This run uses the IHP SG13G2 PDK with a modified .lib file. The gates' delay, capacitance and power values were changed, so the results differ from those of the original IHP SG13G2. The other PDK files (.lef, .gds, wire RC) are unchanged.

--- src/rtl/bit_stream_pkg.sv ---
//----------------------------------------------------------------------------
// Module : bit_stream_pkg
// Brief  : Shared types for the serial bit-stream stages.
// Rev    : 1.0 - initial release
//----------------------------------------------------------------------------
`default_nettype none

package bit_stream_pkg;

   typedef enum logic [0:0] {
      IDLE    = 1'b0,
      COLLECT = 1'b1
   } bs_state_t;

endpackage : bit_stream_pkg

`default_nettype wire

--- src/rtl/bit_stream_deserializer.sv ---
//----------------------------------------------------------------------------
// Module : bit_stream_deserializer
// Brief  : Packs a valid-qualified serial bit stream into WIDTH-bit words,
//          with early word termination on data_last_i.
// Rev    : 1.0 - initial release
//----------------------------------------------------------------------------
`default_nettype none

module bit_stream_deserializer
   import bit_stream_pkg::*;
#(
   parameter int WIDTH     = 20,
   parameter bit MSB_FIRST = 1'b1
) (
   input  logic                     clk_i,
   input  logic                     srst_i,
   input  logic                     data_i,
   input  logic                     data_val_i,
   input  logic                     data_last_i,
   output logic [WIDTH-1:0]         data_o,
   output logic [$clog2(WIDTH):0]   data_mod_o,
   output logic                     data_val_o
);

   localparam int C_CW = $clog2(WIDTH);
   localparam int C_MW = C_CW + 1;

   bs_state_t        r_state;
   bs_state_t        w_state_next;
   logic [C_CW-1:0]  r_cnt;
   logic [WIDTH-1:0] r_asm;
   logic [WIDTH-1:0] r_data;
   logic [C_MW-1:0]  r_mod;
   logic             r_val;

   logic [C_CW-1:0]  w_pos;
   logic [WIDTH-1:0] w_asm_bit;
   logic             w_done;

   assign w_pos     = MSB_FIRST ? (C_CW'(WIDTH - 1) - r_cnt) : r_cnt;
   // The assembly register is cleared after every word, so OR-ing in the new
   // bit leaves every unfilled position at zero.
   assign w_asm_bit = r_asm | (WIDTH'(data_i) << w_pos);
   assign w_done    = data_val_i & (data_last_i | (r_cnt == C_CW'(WIDTH - 1)));

   always_ff @(posedge clk_i) begin
      if (srst_i) begin
         r_state <= IDLE;
      end else begin
         r_state <= w_state_next;
      end
   end

   always_comb begin
      w_state_next = r_state;
      if (data_val_i) begin
         w_state_next = w_done ? IDLE : COLLECT;
      end
   end

   always_ff @(posedge clk_i) begin
      if (srst_i) begin
         r_cnt  <= '0;
         r_asm  <= '0;
         r_data <= '0;
         r_mod  <= '0;
         r_val  <= 1'b0;
      end else begin
         r_val <= 1'b0;
         if (w_done) begin
            r_data <= w_asm_bit;
            r_mod  <= C_MW'(r_cnt) + C_MW'(1);
            r_val  <= 1'b1;
            r_cnt  <= '0;
            r_asm  <= '0;
         end else if (data_val_i) begin
            r_asm <= w_asm_bit;
            r_cnt <= r_cnt + C_CW'(1);
         end
      end
   end

   assign data_o     = r_data;
   assign data_mod_o = r_mod;
   assign data_val_o = r_val;

endmodule : bit_stream_deserializer

`default_nettype wire

--- config.mk ---
export PLATFORM = ihp-sg13g2
export DESIGN_NAME = bit_stream_deserializer
export DESIGN_NICKNAME = d
export VERILOG_FILES = /design/src/rtl/bit_stream_pkg.sv /design/src/rtl/bit_stream_deserializer.sv
export SDC_FILE = /design/constraint.sdc
export NUM_CORES = 1
export LEC_CHECK = 0
export ABC_AREA = 1
export BUFFER_PORTS_ARGS = -buffer_cell sg13g2_buf_2
export CAP_MARGIN = 25
export CORE_ASPECT_RATIO = 0.9
export CORE_MARGIN = 24
export CORE_UTILIZATION = 55
export CTS_CLUSTER_DIAMETER = 40
export DETAILED_ROUTE_END_ITERATION = 16
export HOLD_SLACK_MARGIN = 0.05
export LIB_FILES = /design/modified/sg13g2_stdcell_typ_1p20V_25C.lib
export PLACE_DENSITY = 0.75
export SLEW_MARGIN = 20
export SYNTH_ARGS = -nofsm -noshare
export SYNTH_HDL_FRONTEND = slang
export SYNTH_SLANG_ARGS = --single-unit
export TNS_END_PERCENT = 10
--- constraint.sdc ---
create_clock -name clk_i -period 1.5 [get_ports clk_i]
set_input_delay 0.075 -clock clk_i [delete_from_list [all_inputs] [get_ports clk_i]]
set_output_delay 0.075 -clock clk_i [all_outputs]
set_load 0.01 [all_outputs]
--- ihp-sg13g2_excerpts/config.mk ---
# Excerpt of ihp-sg13g2/config.mk
# The design's config.mk overrides what is set with ?=.
export DONT_USE_CELLS += \
sg13g2_lgcp_1 \
sg13g2_sighold \
sg13g2_slgcp_1 \
sg13g2_dfrbp_2
export MIN_ROUTING_LAYER    ?= Metal2
export MAX_ROUTING_LAYER    ?= Metal5
--- ihp-sg13g2_excerpts/tech.lef ---
# Excerpt of ihp-sg13g2/lef/sg13g2_tech.lef
LAYER Metal1
  TYPE ROUTING ;
  DIRECTION HORIZONTAL ;
  PITCH 0.42 ;
  WIDTH 0.16 ;
END Metal1
LAYER Metal2
  TYPE ROUTING ;
  DIRECTION VERTICAL ;
  PITCH 0.48 ;
  WIDTH 0.20 ;
END Metal2
LAYER Metal3
  TYPE ROUTING ;
  DIRECTION HORIZONTAL ;
  PITCH 0.42 ;
  WIDTH 0.20 ;
END Metal3
LAYER Metal4
  TYPE ROUTING ;
  DIRECTION VERTICAL ;
  PITCH 0.48 ;
  WIDTH 0.20 ;
END Metal4
LAYER Metal5
  TYPE ROUTING ;
  DIRECTION HORIZONTAL ;
  PITCH 0.42 ;
  WIDTH 0.20 ;
END Metal5
# Excerpt of ihp-sg13g2/lef/sg13g2_stdcell.lef
SITE CoreSite
  CLASS CORE ;
  SIZE 0.48 BY 3.78 ;
END CoreSite
--- ihp-sg13g2_excerpts/setRC.tcl ---
# Excerpt of ihp-sg13g2/setRC.tcl
# Resistance in kohm and capacitance in pF, per um of wire. Final timing uses extracted values instead.
set_layer_rc -layer Metal2 -resistance 2.53519E-03 -capacitance 1.69121E-04
set_layer_rc -layer Metal3 -resistance 1.54329E-03 -capacitance 1.82832E-04
set_layer_rc -layer Metal4 -resistance 6.31424E-04 -capacitance 1.66454E-04
set_layer_rc -layer Metal5 -resistance 6.84051E-04 -capacitance 8.57431E-05
set_wire_rc -signal -resistance 2.07259E-03 -capacitance 1.73072E-04
set_wire_rc -clock -resistance 2.48603E-03 -capacitance 1.44812E-04
--- ihp-sg13g2_excerpts/modified/cells.lib ---
/* modified .lib (not the original values) */
/* An excerpt, not the whole library; the values are the modified ones that the flow read. It holds,
   for a selection of cell families, the type with the most total area after synthesis of run 1.
   Some cells of the worst setup path after layout of run 1 are included. Some of that path's arcs
   have their delay table, with only the index points near the path's slews and loads. Further
   tables are examples, with their first few index points only. Other cells, attributes and tables
   are omitted. */
/* /design/modified/sg13g2_stdcell_typ_1p20V_25C.lib (modified) */
library (sg13g2_stdcell_typ_1p20V_25C) {
  delay_model : table_lookup;
  capacitive_load_unit (1,pf);
  leakage_power_unit : "1pW";
  time_unit : "1ns";
  voltage_unit : "1V";
  nom_voltage : 1.2;
  power_lut_template (POWER_7x7ds1) {
    variable_1 : input_transition_time;
    variable_2 : total_output_net_capacitance;
  }
  lu_table_template (TIMING_DELAY_7x7ds1) {
    variable_1 : input_net_transition;
    variable_2 : total_output_net_capacitance;
  }
  power_lut_template (passive_POWER_7x1ds1) {
    variable_1 : input_transition_time;
  }
  cell (sg13g2_buf_1) {
    area : 7.2576;
    pin (X) {
      direction : "output";
      function : "A";
      timing () {
        related_pin : "A";
        timing_sense : positive_unate;
        timing_type : combinational;
        cell_rise (TIMING_DELAY_7x7ds1) {
          index_1 ("0.0186, 0.0966, 0.174");
          index_2 ("0.0234, 0.039, 0.0648");
          values ( \
            "0.125693, 0.173191, 0.251593", \
            "0.162659, 0.210234, 0.288512", \
            "0.186149, 0.233634, 0.312044" \
          );
        }
      }
    }
    pin (A) {
      direction : "input";
      capacitance : 0.00235393;
    }
  }
  cell (sg13g2_buf_8) {
    area : 23.5872;
    cell_leakage_power : 741.178;
    pin (X) {
      direction : "output";
      function : "A";
    }
    pin (A) {
      direction : "input";
      capacitance : 0.00890841;
    }
  }
  cell (sg13g2_dfrbpq_1) {
    area : 48.9888;
    cell_leakage_power : 484.99;
    pin (Q) {
      direction : "output";
      function : "IQ";
      timing () {
        related_pin : "CLK";
        timing_sense : non_unate;
        timing_type : rising_edge;
        cell_rise (TIMING_DELAY_7x7ds1) {
          index_1 ("0.0186, 0.0966, 0.174");
          index_2 ("0.0234, 0.039, 0.0648");
          values ( \
            "0.181676, 0.217195, 0.276128", \
            "0.212956, 0.24857, 0.30721", \
            "0.233905, 0.26951, 0.328141" \
          );
        }
      }
    }
    pin (CLK) {
      direction : "input";
      capacitance : 0.00318513;
      internal_power () {
        rise_power (passive_POWER_7x1ds1) {
          index_1 ("0.0186, 0.0966, 0.174");
          values ( \
            "0.00673855, 0.0065029, 0.00651901" \
          );
        }
      }
    }
    pin (D) {
      direction : "input";
      capacitance : 0.00163256;
    }
    pin (RESET_B) {
      direction : "input";
      capacitance : 0.00584966;
    }
    ff (IQ,IQN) {
      clear : "RESET_B'";
      clocked_on : "CLK";
      next_state : "D";
    }
  }
  cell (sg13g2_inv_1) {
    area : 5.4432;
    cell_leakage_power : 69.9336;
    pin (Y) {
      direction : "output";
      function : "!(A)";
      timing () {
        related_pin : "A";
        timing_sense : negative_unate;
        timing_type : combinational;
        cell_rise (TIMING_DELAY_7x7ds1) {
          index_1 ("0.0186, 0.0966");
          index_2 ("0.001, 0.0234");
          values ( \
            "0.0176856, 0.0730113", \
            "0.0342567, 0.109546" \
          );
        }
      }
      internal_power () {
        related_pin : "A";
        rise_power (POWER_7x7ds1) {
          index_1 ("0.0186, 0.0966");
          index_2 ("0.001, 0.0234");
          values ( \
            "0.0013969, 0.00179633", \
            "0.00139649, 0.00157398" \
          );
        }
      }
    }
    pin (A) {
      direction : "input";
      capacitance : 0.00229396;
    }
  }
  cell (sg13g2_nand2_1) {
    area : 7.2576;
    cell_leakage_power : 86.1203;
    pin (Y) {
      direction : "output";
      function : "!(A*B)";
      internal_power () {
        related_pin : "B";
        rise_power (POWER_7x7ds1) {
          index_1 ("0.0186, 0.0966, 0.174");
          index_2 ("0.001, 0.0234, 0.039");
          values ( \
            "0.00174552, 0.00187754, 0.00185545", \
            "0.00160901, 0.00175573, 0.00176038", \
            "0.00171311, 0.00170054, 0.00173375" \
          );
        }
      }
    }
    pin (A) {
      direction : "input";
      capacitance : 0.00291479;
    }
    pin (B) {
      direction : "input";
      capacitance : 0.0030079;
    }
  }
  cell (sg13g2_nand2_2) {
    area : 10.8864;
    pin (Y) {
      direction : "output";
      function : "!(A*B)";
      timing () {
        related_pin : "A";
        timing_sense : negative_unate;
        timing_type : combinational;
        cell_rise (TIMING_DELAY_7x7ds1) {
          index_1 ("0.0966, 0.174");
          index_2 ("0.001, 0.0468, 0.078");
          values ( \
            "0.0292289, 0.097014, 0.130672", \
            "0.0359428, 0.122222, 0.159865" \
          );
        }
      }
    }
    pin (A) {
      direction : "input";
      capacitance : 0.00564754;
    }
    pin (B) {
      direction : "input";
      capacitance : 0.00577026;
    }
  }
  cell (sg13g2_nand2b_1) {
    area : 9.072;
    pin (Y) {
      direction : "output";
      function : "!(!A_N*B)";
      timing () {
        related_pin : "B";
        timing_sense : negative_unate;
        timing_type : combinational;
        cell_fall (TIMING_DELAY_7x7ds1) {
          index_1 ("0.0186, 0.0966");
          index_2 ("0.0234, 0.039");
          values ( \
            "0.0993795, 0.147346", \
            "0.125974, 0.174635" \
          );
        }
      }
    }
    pin (A_N) {
      direction : "input";
      capacitance : 0.0022646;
    }
    pin (B) {
      direction : "input";
      capacitance : 0.00305562;
    }
  }
  cell (sg13g2_nand3_1) {
    area : 9.072;
    pin (Y) {
      direction : "output";
      function : "!(A*B*C)";
      timing () {
        related_pin : "A";
        timing_sense : negative_unate;
        timing_type : combinational;
        cell_rise (TIMING_DELAY_7x7ds1) {
          index_1 ("0.0186, 0.0966, 0.174");
          index_2 ("0.001, 0.0234");
          values ( \
            "0.019214, 0.0670404", \
            "0.0369707, 0.099276", \
            "0.0457819, 0.124892" \
          );
        }
        cell_fall (TIMING_DELAY_7x7ds1) {
          index_1 ("0.0966, 0.174, 0.3294");
          index_2 ("0.001, 0.0234");
          values ( \
            "0.0520654, 0.162811", \
            "0.0642249, 0.189247", \
            "0.0811095, 0.233405" \
          );
        }
      }
    }
    pin (A) {
      direction : "input";
      capacitance : 0.00290857;
    }
    pin (B) {
      direction : "input";
      capacitance : 0.00303958;
    }
    pin (C) {
      direction : "input";
      capacitance : 0.00300896;
    }
  }
  cell (sg13g2_nor2_1) {
    area : 7.2576;
    cell_leakage_power : 94.5328;
    pin (Y) {
      direction : "output";
      function : "!(A+B)";
      timing () {
        related_pin : "A";
        timing_sense : negative_unate;
        timing_type : combinational;
        cell_fall (TIMING_DELAY_7x7ds1) {
          index_1 ("0.0966, 0.174");
          index_2 ("0.001, 0.0234");
          values ( \
            "0.0586378, 0.140502", \
            "0.0758247, 0.180855" \
          );
        }
      }
    }
    pin (A) {
      direction : "input";
      capacitance : 0.00270621;
    }
    pin (B) {
      direction : "input";
      capacitance : 0.00259796;
    }
  }
  cell (sg13g2_o21ai_1) {
    area : 9.072;
    cell_leakage_power : 108.91;
    pin (Y) {
      direction : "output";
      function : "!((A1+A2)*B1)";
      timing () {
        related_pin : "A1";
        timing_sense : negative_unate;
        timing_type : combinational;
        cell_rise (TIMING_DELAY_7x7ds1) {
          index_1 ("0.0186, 0.0966");
          index_2 ("0.001, 0.0234, 0.039");
          values ( \
            "0.0668415, 0.223627, 0.330984", \
            "0.0953483, 0.256032, 0.363672" \
          );
        }
      }
    }
    pin (A1) {
      direction : "input";
      capacitance : 0.00310183;
    }
    pin (A2) {
      direction : "input";
      capacitance : 0.00307335;
    }
    pin (B1) {
      direction : "input";
      capacitance : 0.00295286;
    }
  }
  cell (sg13g2_tiehi) {
    area : 7.2576;
    cell_leakage_power : 82.4539;
    pin (L_HI) {
      direction : "output";
      function : "1";
    }
  }
  cell (sg13g2_xnor2_1) {
    area : 14.5152;
    cell_leakage_power : 171.395;
    pin (Y) {
      direction : "output";
      function : "!(A^B)";
      timing () {
        related_pin : "A";
        timing_sense : non_unate;
        timing_type : combinational;
        cell_rise (TIMING_DELAY_7x7ds1) {
          index_1 ("0.0186, 0.0966, 0.174");
          index_2 ("0.001, 0.0234, 0.039");
          values ( \
            "0.0598357, 0.205057, 0.303982", \
            "0.0901316, 0.240441, 0.339767", \
            "0.108952, 0.271004, 0.371187" \
          );
        }
      }
    }
    pin (A) {
      direction : "input";
      capacitance : 0.00483474;
    }
    pin (B) {
      direction : "input";
      capacitance : 0.00437595;
    }
  }
}
# results with the modified .lib
---- Word level (Yosys, flattened, before mapping) ----
Index checks and enable logic that the tools add are counted.
storage, ports and cells
  register bits ........................... 52
  logic and storage cells ................. 15
  output and inout bits ................... 27
  input bits .............................. 5
cells by class
  eq/ne operators ......................... 1
  add/subtract/negate cells ............... 3
  reduce and logical (&&, ||, !) cells .... 1
  shift-type cells ........................ 1
  mux-type cells .......................... 1
  bitwise logic cells ..................... 3
operators with widths
  operator                                                        count
  20-bit OR                                                       1
  1-bit by 5-bit << shifter with 20-bit output                    1
  5-bit by 1-bit adder with 6-bit output (second input constant)  1
  5-bit by 1-bit adder with 5-bit output (second input constant)  1
  5-bit == test (second input constant)                           1
  5-bit subtractor (first input constant)                         1
  2-bit OR reduction                                              1
  1-bit AND                                                       1
  1-bit 2-to-1 mux                                                1
  1-bit OR                                                        1

---- Logic depth before layout (Yosys ltp) ----
Gate-level depths: netlist of run 1.
  depth in word-level cells ............... 4
  mapped depth ............................ 11
  depth with buffers taken out ............ 9

---- Least setup slack after synthesis of run 1 ----
No wires, ideal clock.
  path kind ............................... register to register
  from .................................... register r_cnt[0]
  to ...................................... register r_cnt[2]
  arrival time ............................ 731 ps
  slack ................................... 675 ps
  cell stages (with the launch flop) ...... 12
  path buffers ............................ 2
  period minus slack after synthesis ...... 825 ps
  required time ........................... 1,406 ps
  cell sequence ........................... dfrbpq_1 -> nand2_2 -> inv_4 -> nand3_1 -> nand2b_1 -> buf_8 -> nand2_2 -> nand2_2 -> inv_4 -> buf_8 -> nand2b_1 -> inv_1
on the way
  cells in the longest elaborated chain, start to end .. 4
RTL lines
  item                          RTL line                       text
  start: declaration            bit_stream_deserializer.sv:30  logic [C_CW-1:0] r_cnt;
  start signal: assignment      bit_stream_deserializer.sv:78  r_cnt <= r_cnt + C_CW'(1);
  5-bit == test                 bit_stream_deserializer.sv:44  assign w_done = data_val_i & (data_last_i | (r_cnt == C_CW'(WIDTH - 1)));
  1-bit OR                      bit_stream_deserializer.sv:44
  1-bit AND                     bit_stream_deserializer.sv:44
  2-bit OR reduction (no line)  --
Parallel ways exist; a longest one is shown, timed or not.
A chain may end at the register's enable or synchronous reset.

---- Final worst setup path of run 1 ----
  from .................................... register r_cnt[2]
  to ...................................... register r_data[2] (netlist: data_o[2])
on the way
  cells in the longest elaborated chain, start to end .. 3
RTL lines
  item                                                                      RTL line                                                      text
  5-bit subtractor or 5-bit == test (tied branches)                         bit_stream_deserializer.sv:40, bit_stream_deserializer.sv:44
  1-bit by 5-bit << shifter with 20-bit output or 1-bit OR (tied branches)  bit_stream_deserializer.sv:43, bit_stream_deserializer.sv:44
  20-bit OR or 1-bit AND (tied branches)                                    bit_stream_deserializer.sv:43, bit_stream_deserializer.sv:44
  end signal: assignment                                                    bit_stream_deserializer.sv:71                                 r_data <= w_asm_bit;
  end: declaration                                                          bit_stream_deserializer.sv:32                                 logic [WIDTH-1:0] r_data;
Parallel ways exist; a longest one is shown, timed or not.

---- Use of the excerpt's cells after synthesis of run 1 ----
cells by type
  cell                          count  area of all instances (um^2)
  dfrbpq_1                      52     2,547.4
  nand2_1                       106    769.3
  nand3_1                       44     399.2
  inv_1                         61     332.0
  o21ai_1                       17     154.2
  buf_8                         3      70.8
  buf_1                         9      65.3
  nand2_2                       3      32.7
  nor2_1                        4      29.0
  xnor2_1                       2      29.0
  nand2b_1                      3      27.2
  tiehi                         1      7.3
  types not in the excerpt (6)  37     395.5
  all cells                     342    4,859.0

---- Cell delays on the worst setup path of the routed design of run 1 ----
Loads are pin plus wire capacitance. Wire resistance can move a delay away from a plain table lookup.
launch
  path kind ............................... register to register
  clock arrival at the launching flip-flop .. 0.2645 ns
arc by arc
  cell      pins      edge in and out  input wire delay (ns)  slew at the input (ns)  fanout  output load (pF)  arc delay (ns)  output arrival (ns)
  dfrbpq_1  CLK to Q  rise to rise     0.0000                 0.0599                  8       0.0375            0.2303          0.4948
  nor2_1    A to Y    rise to fall     0.0003                 0.1289                  1       0.0041            0.0784          0.5735
  nand3_1   A to Y    fall to rise     0.0000                 0.0495                  1       0.0035            0.0322          0.6058
  nand2b_1  B to Y    rise to fall     0.0000                 0.0335                  8       0.0315            0.1291          0.7349
  nand2_2   A to Y    fall to rise     0.0003                 0.1402                  8       0.0346            0.0900          0.8252
  buf_1     A to X    rise to rise     0.0005                 0.0770                  6       0.0249            0.1577          0.9834
  buf_1     A to X    rise to rise     0.0003                 0.1173                  8       0.0348            0.2034          1.1870
  nand3_1   A to Y    rise to fall     0.0003                 0.1605                  1       0.0061            0.0900          1.2774
  nand2_1   B to Y    fall to rise     0.0001                 0.0701                  1       0.0040            0.0401          1.3175
end of the path
  arrival time ............................ 1.3176 ns
  required time ........................... 1.6690 ns
  slack ................................... 0.3514 ns

# results with the modified .lib
==> results.md, run 1 <==
- Highest achievable clock rate: 871 MHz
- Routability cong.: 0.505
- Pre-CTS setup slack: 371 ps
- Antenna Nets Post-Route: 0
- Critical path's slowest cell: dfrbpq_1
- Final hold violation count: 0
- CP Capture Type: register
- Clk slew on worst S/H paths: 60 ps
- Final Cycle Share: 76.6%
- Worst-Margin Slew: 175 ps
- Rel. slew slack: 93.0%
- Sequential share of the synthesized area: 52.4%
- Remaining DRCs: 0
- Synth Instances: 342
- Critical path origin: r_cnt[2]
- Layout Skew: 6.30 ps
- Pre-Repair DR Iteration Count: 4
- Crit-path max FO: 8
- Peak supply drop: 3680 µV
- Power Total: 1.73 mW
- Max-fanout violation count: 0
- Die area: 0.0202 mm²
- CTS tree: done
- Min Tclk post-route: 1150 ps
- Filler cells: 423
- RSZ-0062 raised after global routing: false
- Die Y: 137 µm
- Io pins: 32
- Crit path max-delay family: simple AND/OR/NAND/NOR gates
- Post-DP HPWL: 6480 µm
- Hold Crit Class: in -> reg
- Critical path, cell by cell: nor2_1 -> nand3_1 -> nand2b_1 -> nand2_2 -> buf_1 -> buf_1 -> nand3_1 -> nand2_1
- Status: complete, no violations
- CTS HTree Levels: 3
- Fin cells: 448
- Mean Syn Cell Area: 14.2 µm²
- Die Width: 147 µm
- Clk root buf: buf_4
- Placed cell count: 434
- Final setup violation count: 0
- Worst path bufs/invs: 2
- Worst r2r src: r_cnt[2]
- Setup CP Type: reg -> reg
- Port bufs: 31
- Fraction of layout cells with a size suffix above 1: 11.2%
- Layout Nets: 451
- Static Leak: 226 nW
- GRT Total Usage: 5.76%
- Synth Register Bits: 52
- DR vias: 2284
- Startpoint class of the critical path: register
- Deepest clock path buffer count: 2
- Worst setup margin: 351 ps
- CTS buffer count: 9
- First-pass GRT wire length: 13100 µm
- Commonest non-fill, non-tap cell in the layout: nand2_1
- # clock sinks: 52
- Min-delay src: data_val_i
- Synth warn: 1
- Slowest stage delay, CP: 230 ps
- Worst path arrival time: 1320 ps
- Post-Syn Area: 0.00486 mm²
- Setup TNS: 0 ps
- Initial Util: 59.1%
- DR iter-0 viols: 164
- Clock latency at the later pin of the worst-skew pair: 260 ps
- Global route overflow: 0
- Final WL: 8220 µm
- PwrDens: 302 mW/mm²
- Tap cells: 0
- Initial antenna violation count: 0
- Pins Over Slew Limit: 0
- N_diodes: 0
- Vias per inst: 5.10
- Max_cap viols: 0
- Hold_ws: 103 ps
- Largest net degree at the start of global routing: 9
- Library cells used by synthesis: 18
- Required time of the critical path: 1670 ps
- Commonest cells after routing, fill and taps aside: nand2_1 (106), inv_1 (61), dfrbpq_1 (52), tiehi (52), nand3_1 (44)
- Vias in the first global route: 2259
- Area growth, synth to finish: 17.7%
- Rows: 22
- Routed len/inst: 18.4 µm
- Core box area: 0.00822 mm²
-- worst min-delay path: cells and delay by family --
| kind | cells | cell delay (ps) |
|---|---|---|
| buf+inv | 3 | 150 |
| simple gates | 3 | 120 |
-- routing by layer --
metal	vias up	wire, µm	track usage [%]
Metal3	29	4110	10.6
Metal2	983	3980	12.5
Metal1	1272	-	-
Metal5	-	0	0
Metal4	0	133	0.0664
-- per-stage QoR --
stage                     instance area [µm²]  util [%]
final                                    5720      69.5
after global routing                     5720      69.5
after CTS                                5700      69.4
after detailed placement                 5510      67.1
after global placement                   5510      67.1
after floorplan                          5230         -
-- state kept, by name (all words and copies together), names as in the netlist --
signal      cells
data_o         20
r_cnt           5
r_asm          20
data_val_o      1
data_mod_o      6
-- cells in the mapped netlist (all sizes together) --
cell / count / area share [%]
xnor2: 2 / 0.60
nand3: 44 / 8.2
dfrbpq: 52 / 52
inv: 64 / 7.4
nor2b: 3 / 0.56
nor2: 4 / 0.60
nand2: 109 / 17
tiehi: 1 / 0.15
nand4: 26 / 5.8
o21ai: 17 / 3.2
nand2b: 3 / 0.56
buf: 17 / 4.0
-- cell type report --
class | instances | area (µm²) | area share [%]
inverter | 64 | 361 | 6.31
tie | 52 | 377 | 6.60
timing repair buffer | 59 | 494 | 8.63
clock buffer | 13 | 189 | 3.30
sequential | 52 | 2550 | 44.5
multi-input combinational | 208 | 1750 | 30.6
-- path summary, 6_finish.rpt --
check                       end  slack (ps)  depth (start not counted)
setup / recovery      data_o[2]         350                          8
hold / removal         r_cnt[0]         100                          6
setup reg to reg      data_o[2]         350                          8
hold reg to reg   data_mod_o[3]         240                          2
-- power breakdown --
group / total, mW / internal, mW / switching, mW
sequential: 1.15 / 1.15 / 0.00524
combinational: 0.105 / 0.0196 / 0.0857
clock: 0.472 / 0.155 / 0.317
total: 1.73 / 1.32 / 0.408
-- kinds of logic after synthesis --
kind of cell           Yosys count  synth area share [%]
AND/OR/NAND/NOR                189                  32.3
buffers and inverters           81                  11.4
other                            1                 0.149
XOR/XNOR                         2                 0.597
AO/OA/AOI/OAI                   17                  3.17
flip-flops                      52                  52.4
-- what timing repair did --
item / in CTS / in global routing
hold buffers: 0 / 1
setup buffers: 0 / 0
gates resized for setup: 0 / 0
hold endpoints to repair: 0 / 1
Note: power is estimated with default switching activity, not from simulation.
==> inputs of run 2 (changes only) <==
--- a/config.mk
+++ b/config.mk
@@ -5,12 +5,12 @@
 export SDC_FILE = /design/constraint.sdc
 export NUM_CORES = 1
 export LEC_CHECK = 0
-export ABC_AREA = 1
+export ABC_AREA = 0
 export BUFFER_PORTS_ARGS = -buffer_cell sg13g2_buf_2
 export CAP_MARGIN = 25
 export CORE_ASPECT_RATIO = 0.9
 export CORE_MARGIN = 24
-export CORE_UTILIZATION = 55
+export CORE_UTILIZATION = 52
 export CTS_CLUSTER_DIAMETER = 40
 export DETAILED_ROUTE_END_ITERATION = 16
 export HOLD_SLACK_MARGIN = 0.05
==> constraint.sdc (replaced) <==
create_clock -name clk_i -period 0.96 [get_ports clk_i]
set_input_delay 0.048 -clock clk_i [delete_from_list [all_inputs] [get_ports clk_i]]
set_output_delay 0.048 -clock clk_i [all_outputs]
set_load 0.01 [all_outputs]
# results with the modified .lib
==> results.md, run 2 <==
- Status: finished, violations left
- Failing checks: setup timing
- Initial antenna violation count: 0
- Clock latency at the later pin of the worst-skew pair: 270 ps
- Synth warn: 1
- Remaining DRCs: 0
- Critical path, cell by cell: buf_1 -> nor2_1 -> and2_2 -> a21oi_2 -> a221oi_1
- Die area: 0.0199 mm²
- Fin cells: 391
- Synth Instances: 259
- Area contributors post-synth: dfrbpq_1 (57%), nor2_1 (9.4%), a21oi_1 (8.7%)
- DR vias: 2228
- Max_cap viols: 0
- Die Width: 146 µm
- Reg2reg setup slack: -40 ps
- Count leader, synth: nor2_1
- Hold path cells: 5
- Layout Nets: 394
- Post-synth top flop: dfrbpq_1
- Antenna Nets Post-Route: 0
- Worst path arrival time: 1140 ps
- Setup CP Type: reg -> reg
- Highest achievable clock rate: 1000 MHz
- Sequential share of the synthesized area: 56.8%
- Filler cells: 369
- Port bufs: 31
- Hold_ws: 137 ps
- Final setup violation count: 5
- Worst setup margin: -38.7 ps
- Static Leak: 220 nW
- CP Capture Type: register
- Pins Over Slew Limit: 0
- RSZ-0062 raised after global routing: true
- Rel. slew slack: 91.4%
- Required time of the critical path: 1100 ps
- Top cells by count, synth: nor2_1 (58), dfrbpq_1 (52), a21oi_1 (43)
- Fraction of layout cells with a size suffix above 1: 26.9%
- Final WL: 9330 µm
- Share of the synthesized area in the top cell type: 56.8%
- GRT Total Usage: 6.44%
- Io pins: 32
- Worst r2r src: r_cnt[0]
- Routed len/inst: 23.9 µm
- # clock sinks: 52
- RR Endpoint: data_o[9]
- Final hold violation count: 0
- CTS HTree Levels: 3
- Startpoint class of the critical path: register
- Initial Util: 55.4%
- Max-fanout violation count: 0
- Final Cycle Share: 104%
- Critical path's slowest cell: and2_2
- Pre-Repair DR Iteration Count: 4
- Hold Crit Class: in -> reg
- Min-delay src: data_last_i
- Area of the multi-input gates: 0.00187 mm²
- Crit-path max FO: 4
- Placed cell count: 375
- Pre-CTS setup slack: -117 ps
- Deepest clock path buffer count: 2
- Post-DP HPWL: 7290 µm
- Clk slew on worst S/H paths: 60 ps
- Clk root buf: buf_4
- Peak supply drop: 5390 µV
- Worst Hold Path EP: r_asm[5]
- N_diodes: 0
- CTS buffer count: 9
- Area growth, synth to finish: 32.0%
- Global route overflow: 0
- Vias in the first global route: 2303
- Mean Syn Cell Area: 17.3 µm²
- Routability cong.: 0.508
- Layout Skew: 9.00 ps
- Commonest cells after routing, fill and taps aside: nor2_1 (52), tiehi (52), dfrbpq_1 (47)
- Synth area leader: dfrbpq_1
- Synth Register Bits: 52
- Cells on worst reg2reg path: 5
- Vias per inst: 5.70
- Die Y: 136 µm
- PwrDens: 479 mW/mm²
- Worst-Margin Slew: 215 ps
- Core box area: 0.00810 mm²
- First-pass GRT wire length: 14200 µm
- Min Tclk post-route: 999 ps
- DR iter-0 viols: 108
- Rows: 22
- Largest net degree at the start of global routing: 9
- Post-Syn Area: 0.00449 mm²
- Tap cells: 0
- CTS tree: done
- FF/Latch Area: 0.00256 mm²
- Library cells used by synthesis: 26
- Slowest stage delay, CP: 200 ps
[run 2: changes by cell type after synthesis, sizes merged, moves of 4 or more]
cell,previous run,this run
a221oi,0,24
nor3,0,6
nand4,26,1
o21ai,17,6
a21oi,0,43
nand2,109,6
inv,64,3
nor2,4,58
nand3,44,4
and2,0,10
buf,17,21
[run 2: how the worst max path moves through the flow]
stage,start,to,cells past startpoint
2_1_floorplan,r_cnt[0],data_o[15],6
5_1_grt,r_cnt[0],data_o[9],5
3_3_place_gp,r_cnt[1],r_asm[12],7
6_report,r_cnt[0],data_o[9],5
3_5_place_dp,r_cnt[1],data_o[17],5
4_1_cts,r_cnt[1],data_o[17],5
[run 2: logic make-up after synthesis]
family | count (synthesis) | synth area share (%)
simple gates | 102 | 18.6
compound gates | 76 | 18.4
flops | 52 | 56.8
xor+xnor | 4 | 1.29
buf+inv | 24 | 4.69
other cells | 1 | 0.162
[run 2: stage by stage]
stage | power, mW | utilization, % | TNS (ps) | area [µm²]
2_1_floorplan | 2.00 | - | 0 | 4860
3_3_place_gp | 2.09 | 67.6 | -4160 | 5480
3_5_place_dp | 2.10 | 67.6 | -4160 | 5480
4_1_cts | 2.84 | 71.2 | -54.0 | 5770
5_1_grt | 2.98 | 73.1 | -2390 | 5920
6_report | 2.84 | 73.1 | -48.8 | 5920
[run 2: cell type report]
cell class / count / share of cell area, %
clock buffer: 13 / 3.19
multi-input combinational: 182 / 31.5
timing repair buffer: 89 / 15.5
sequential: 52 / 43.2
inverter: 3 / 0.276
tie: 52 / 6.37
[run 2: power breakdown]
part           total (mW)  internal [mW]  switching [mW]
combinational       0.246         0.0701           0.176
clock               0.747          0.242           0.504
sequential           1.85           1.83          0.0224
total                2.84           2.14           0.702
[run 2: worst max-delay path, delay by kind of cell, from the launching register on]
kind,cells,cell delay [ps]
and+or+nand+nor,2,300
buffers and inverters,1,100
DFF,1,170
AOI/OAI and AO/OA,2,300
[run 2: layer usage]
metal / global-route usage (%) / routed length, µm / vias up
Metal5: 0 / 24 / -
Metal4: 0.191 / 415 / 2
Metal3: 10.4 / 4220 / 66
Metal2: 15.9 / 4670 / 989
Metal1: - / - / 1171
[run 2: what timing repair did]
| item | 4_1_cts | 5_1_grt |
|---|---|---|
| setup buffers | 3 | 1 |
| pin swaps | 10 | 25 |
| setup endpoints to repair | 49 | 48 |
| resized for setup | 20 | 28 |
| hold buffers | 1 | 0 |
| hold endpoints to repair | 4 | 0 |
==> inputs of run 3 (changes only) <==
--- a/config.mk
+++ b/config.mk
@@ -6,16 +6,16 @@
 export NUM_CORES = 1
 export LEC_CHECK = 0
 export ABC_AREA = 0
-export BUFFER_PORTS_ARGS = -buffer_cell sg13g2_buf_2
 export CAP_MARGIN = 25
 export CORE_ASPECT_RATIO = 0.9
 export CORE_MARGIN = 24
-export CORE_UTILIZATION = 52
+export CORE_UTILIZATION = 55
 export CTS_CLUSTER_DIAMETER = 40
 export DETAILED_ROUTE_END_ITERATION = 16
+export DONT_BUFFER_PORTS = 1
 export HOLD_SLACK_MARGIN = 0.05
 export LIB_FILES = /design/modified/sg13g2_stdcell_typ_1p20V_25C.lib
-export PLACE_DENSITY = 0.75
+export PLACE_DENSITY = 0.74
 export SLEW_MARGIN = 20
 export SYNTH_ARGS = -nofsm -noshare
 export SYNTH_HDL_FRONTEND = slang
# results with the modified .lib
==> results.md, run 3 (synthesized netlist as in run 2, its figures left out) <==
- Commonest non-fill, non-tap cell in the layout: tiehi
- Clk root buf: buf_4
- Final Cycle Share: 101%
- Startpoint class of the critical path: register
- Uppermost layer routed: Metal5
- Reg2reg setup slack: -10 ps
- RR Endpoint: data_o[15]
- Max_cap viols: 0
- Commonest cells after routing, fill and taps aside: tiehi (52), nor2_1 (47), dfrbpq_1 (47)
- Highest achievable clock rate: 1030 MHz
- Hold Crit Class: in -> reg
- DR vias: 2129
- Vias per inst: 6.01
- Global route overflow: 0
- Routed len/inst: 25.9 µm
- Failing checks: hold timing, setup timing
- Crit-path max FO: 8
- CTS Hold Bufs: 2
- Die Y: 134 µm
- Antenna Nets Post-Route: 0
- CTS buffer count: 9
- Final WL: 9160 µm
- Tap cells: 0
- Metal4 WL post-DR: 371 µm
- Deepest clock path buffer count: 2
- CP Capture Type: register
- Static Leak: 233 nW
- Layout Skew: 8.49 ps
- Routability cong.: 0.491
- Pins Over Slew Limit: 0
- Area of the multi-input gates: 0.00184 mm²
- CTS HTree Levels: 3
- Initial Util: 56.8%
- Pre-CTS setup slack: -81.0 ps
- Filler cells: 364
- Design area: 0.00554 mm²
- Clock latency at the later pin of the worst-skew pair: 270 ps
- Worst r2r src: r_cnt[1]
- Core box area: 0.00790 mm²
- Clk slew on worst S/H paths: 60 ps
- Metal3 WL post-DR: 4140 µm
- Worst path arrival time: 1110 ps
- RSZ-0062 raised after global routing: true
- Vias in the first global route: 2053
- Wire length on Metal2: 4600 µm
- Pre-Repair DR Iteration Count: 4
- Fraction of layout cells with a size suffix above 1: 19.8%
- # clock sinks: 52
- Die area: 0.0191 mm²
- Setup CP Type: reg -> reg
- CTS tree: done
- Hold_ws: -173 ps
- Post-DP HPWL: 6860 µm
- PwrDens: 504 mW/mm²
- DR iter-0 viols: 173
- Rows: 22
- Cells on worst reg2reg path: 6
- Area growth, synth to finish: 23.6%
- Final hold violation count: 32
- Io pins: 32
- Final setup violation count: 3
- Critical path origin: r_cnt[1]
- Port bufs: 0
- Required time of the critical path: 1100 ps
- Layout Nets: 357
- Rel. slew slack: 92.5%
- Initial antenna violation count: 0
- Crit path to: data_o[15]
- Peak supply drop: 6690 µV
- Min Tclk post-route: 971 ps
- Status: finished, violations left
- N_diodes: 0
- Remaining DRCs: 0
- Die Width: 143 µm
- Max-fanout violation count: 0
- Post-Place Cell Area: 0.00503 mm²
- GRT Total Usage: 6.68%
- Worst-Margin Slew: 189 ps
- Worst setup margin: -11.3 ps
- First-pass GRT wire length: 13800 µm
- Hold path cells: 1
- FF/Latch Area: 0.00256 mm²
- Largest net degree at the start of global routing: 35
==> run 3: per-stage QoR <==
stage | total power, mW | std cells | util (%) | setup TNS, ps
2_1_floorplan | 2.00 | 310 | - | 0
3_3_place_gp | 2.04 | 335 | 63.7 | -196
3_5_place_dp | 2.04 | 335 | 63.7 | -1510
4_1_cts | 2.80 | 353 | 67.7 | -98.2
5_1_grt | 2.92 | 354 | 70.2 | -1850
6_report | 2.79 | 354 | 70.2 | -28.4
==> run 3: report_power, final <==
group / switching [mW] / internal, mW
sequential: 0.0432 / 1.83
clock: 0.504 / 0.242
combinational: 0.127 / 0.0514
==> run 3: routing by layer <==
layer	up-vias	global-route usage [%]
Metal1	1097	-
Metal2	961	16.6
Metal3	67	10.7
Metal4	4	0.0725
Metal5	-	0
==> run 3: worst min-delay path by stage <==
stage                  to  slack, ps         from
6_report         r_cnt[1]       -170       srst_i
5_1_grt        data_o[19]       -190       srst_i
4_1_cts        data_o[19]       -180       srst_i
3_5_place_dp   data_o[19]        120       srst_i
3_3_place_gp   data_o[11]        120       srst_i
2_1_floorplan    r_cnt[3]        170  data_last_i
==> run 3: worst max-delay path, stage by stage, from the launching register on <==
cell and delay (ps):
dfrbpq_2 180, and2_1 100, nand4_1 50, buf_4 120
nand2_2 70, buf_4 120, a221oi_1 190
==> run 3: timing repair <==
action,in CTS,in global routing
hold endpoints to repair,37,35
pin swaps,8,27
gates resized for setup,17,38
setup endpoints to repair,46,50
setup buffers,3,1
==> run 3: area by class of cell <==
class / count / area share [%]
Clock buffer: 13 / 3.40
Tie cell: 52 / 6.81
Multi-Input combinational cell: 182 / 33.1
Inverter: 3 / 0.295
Timing Repair Buffer: 52 / 10.3
Sequential cell: 52 / 46.1
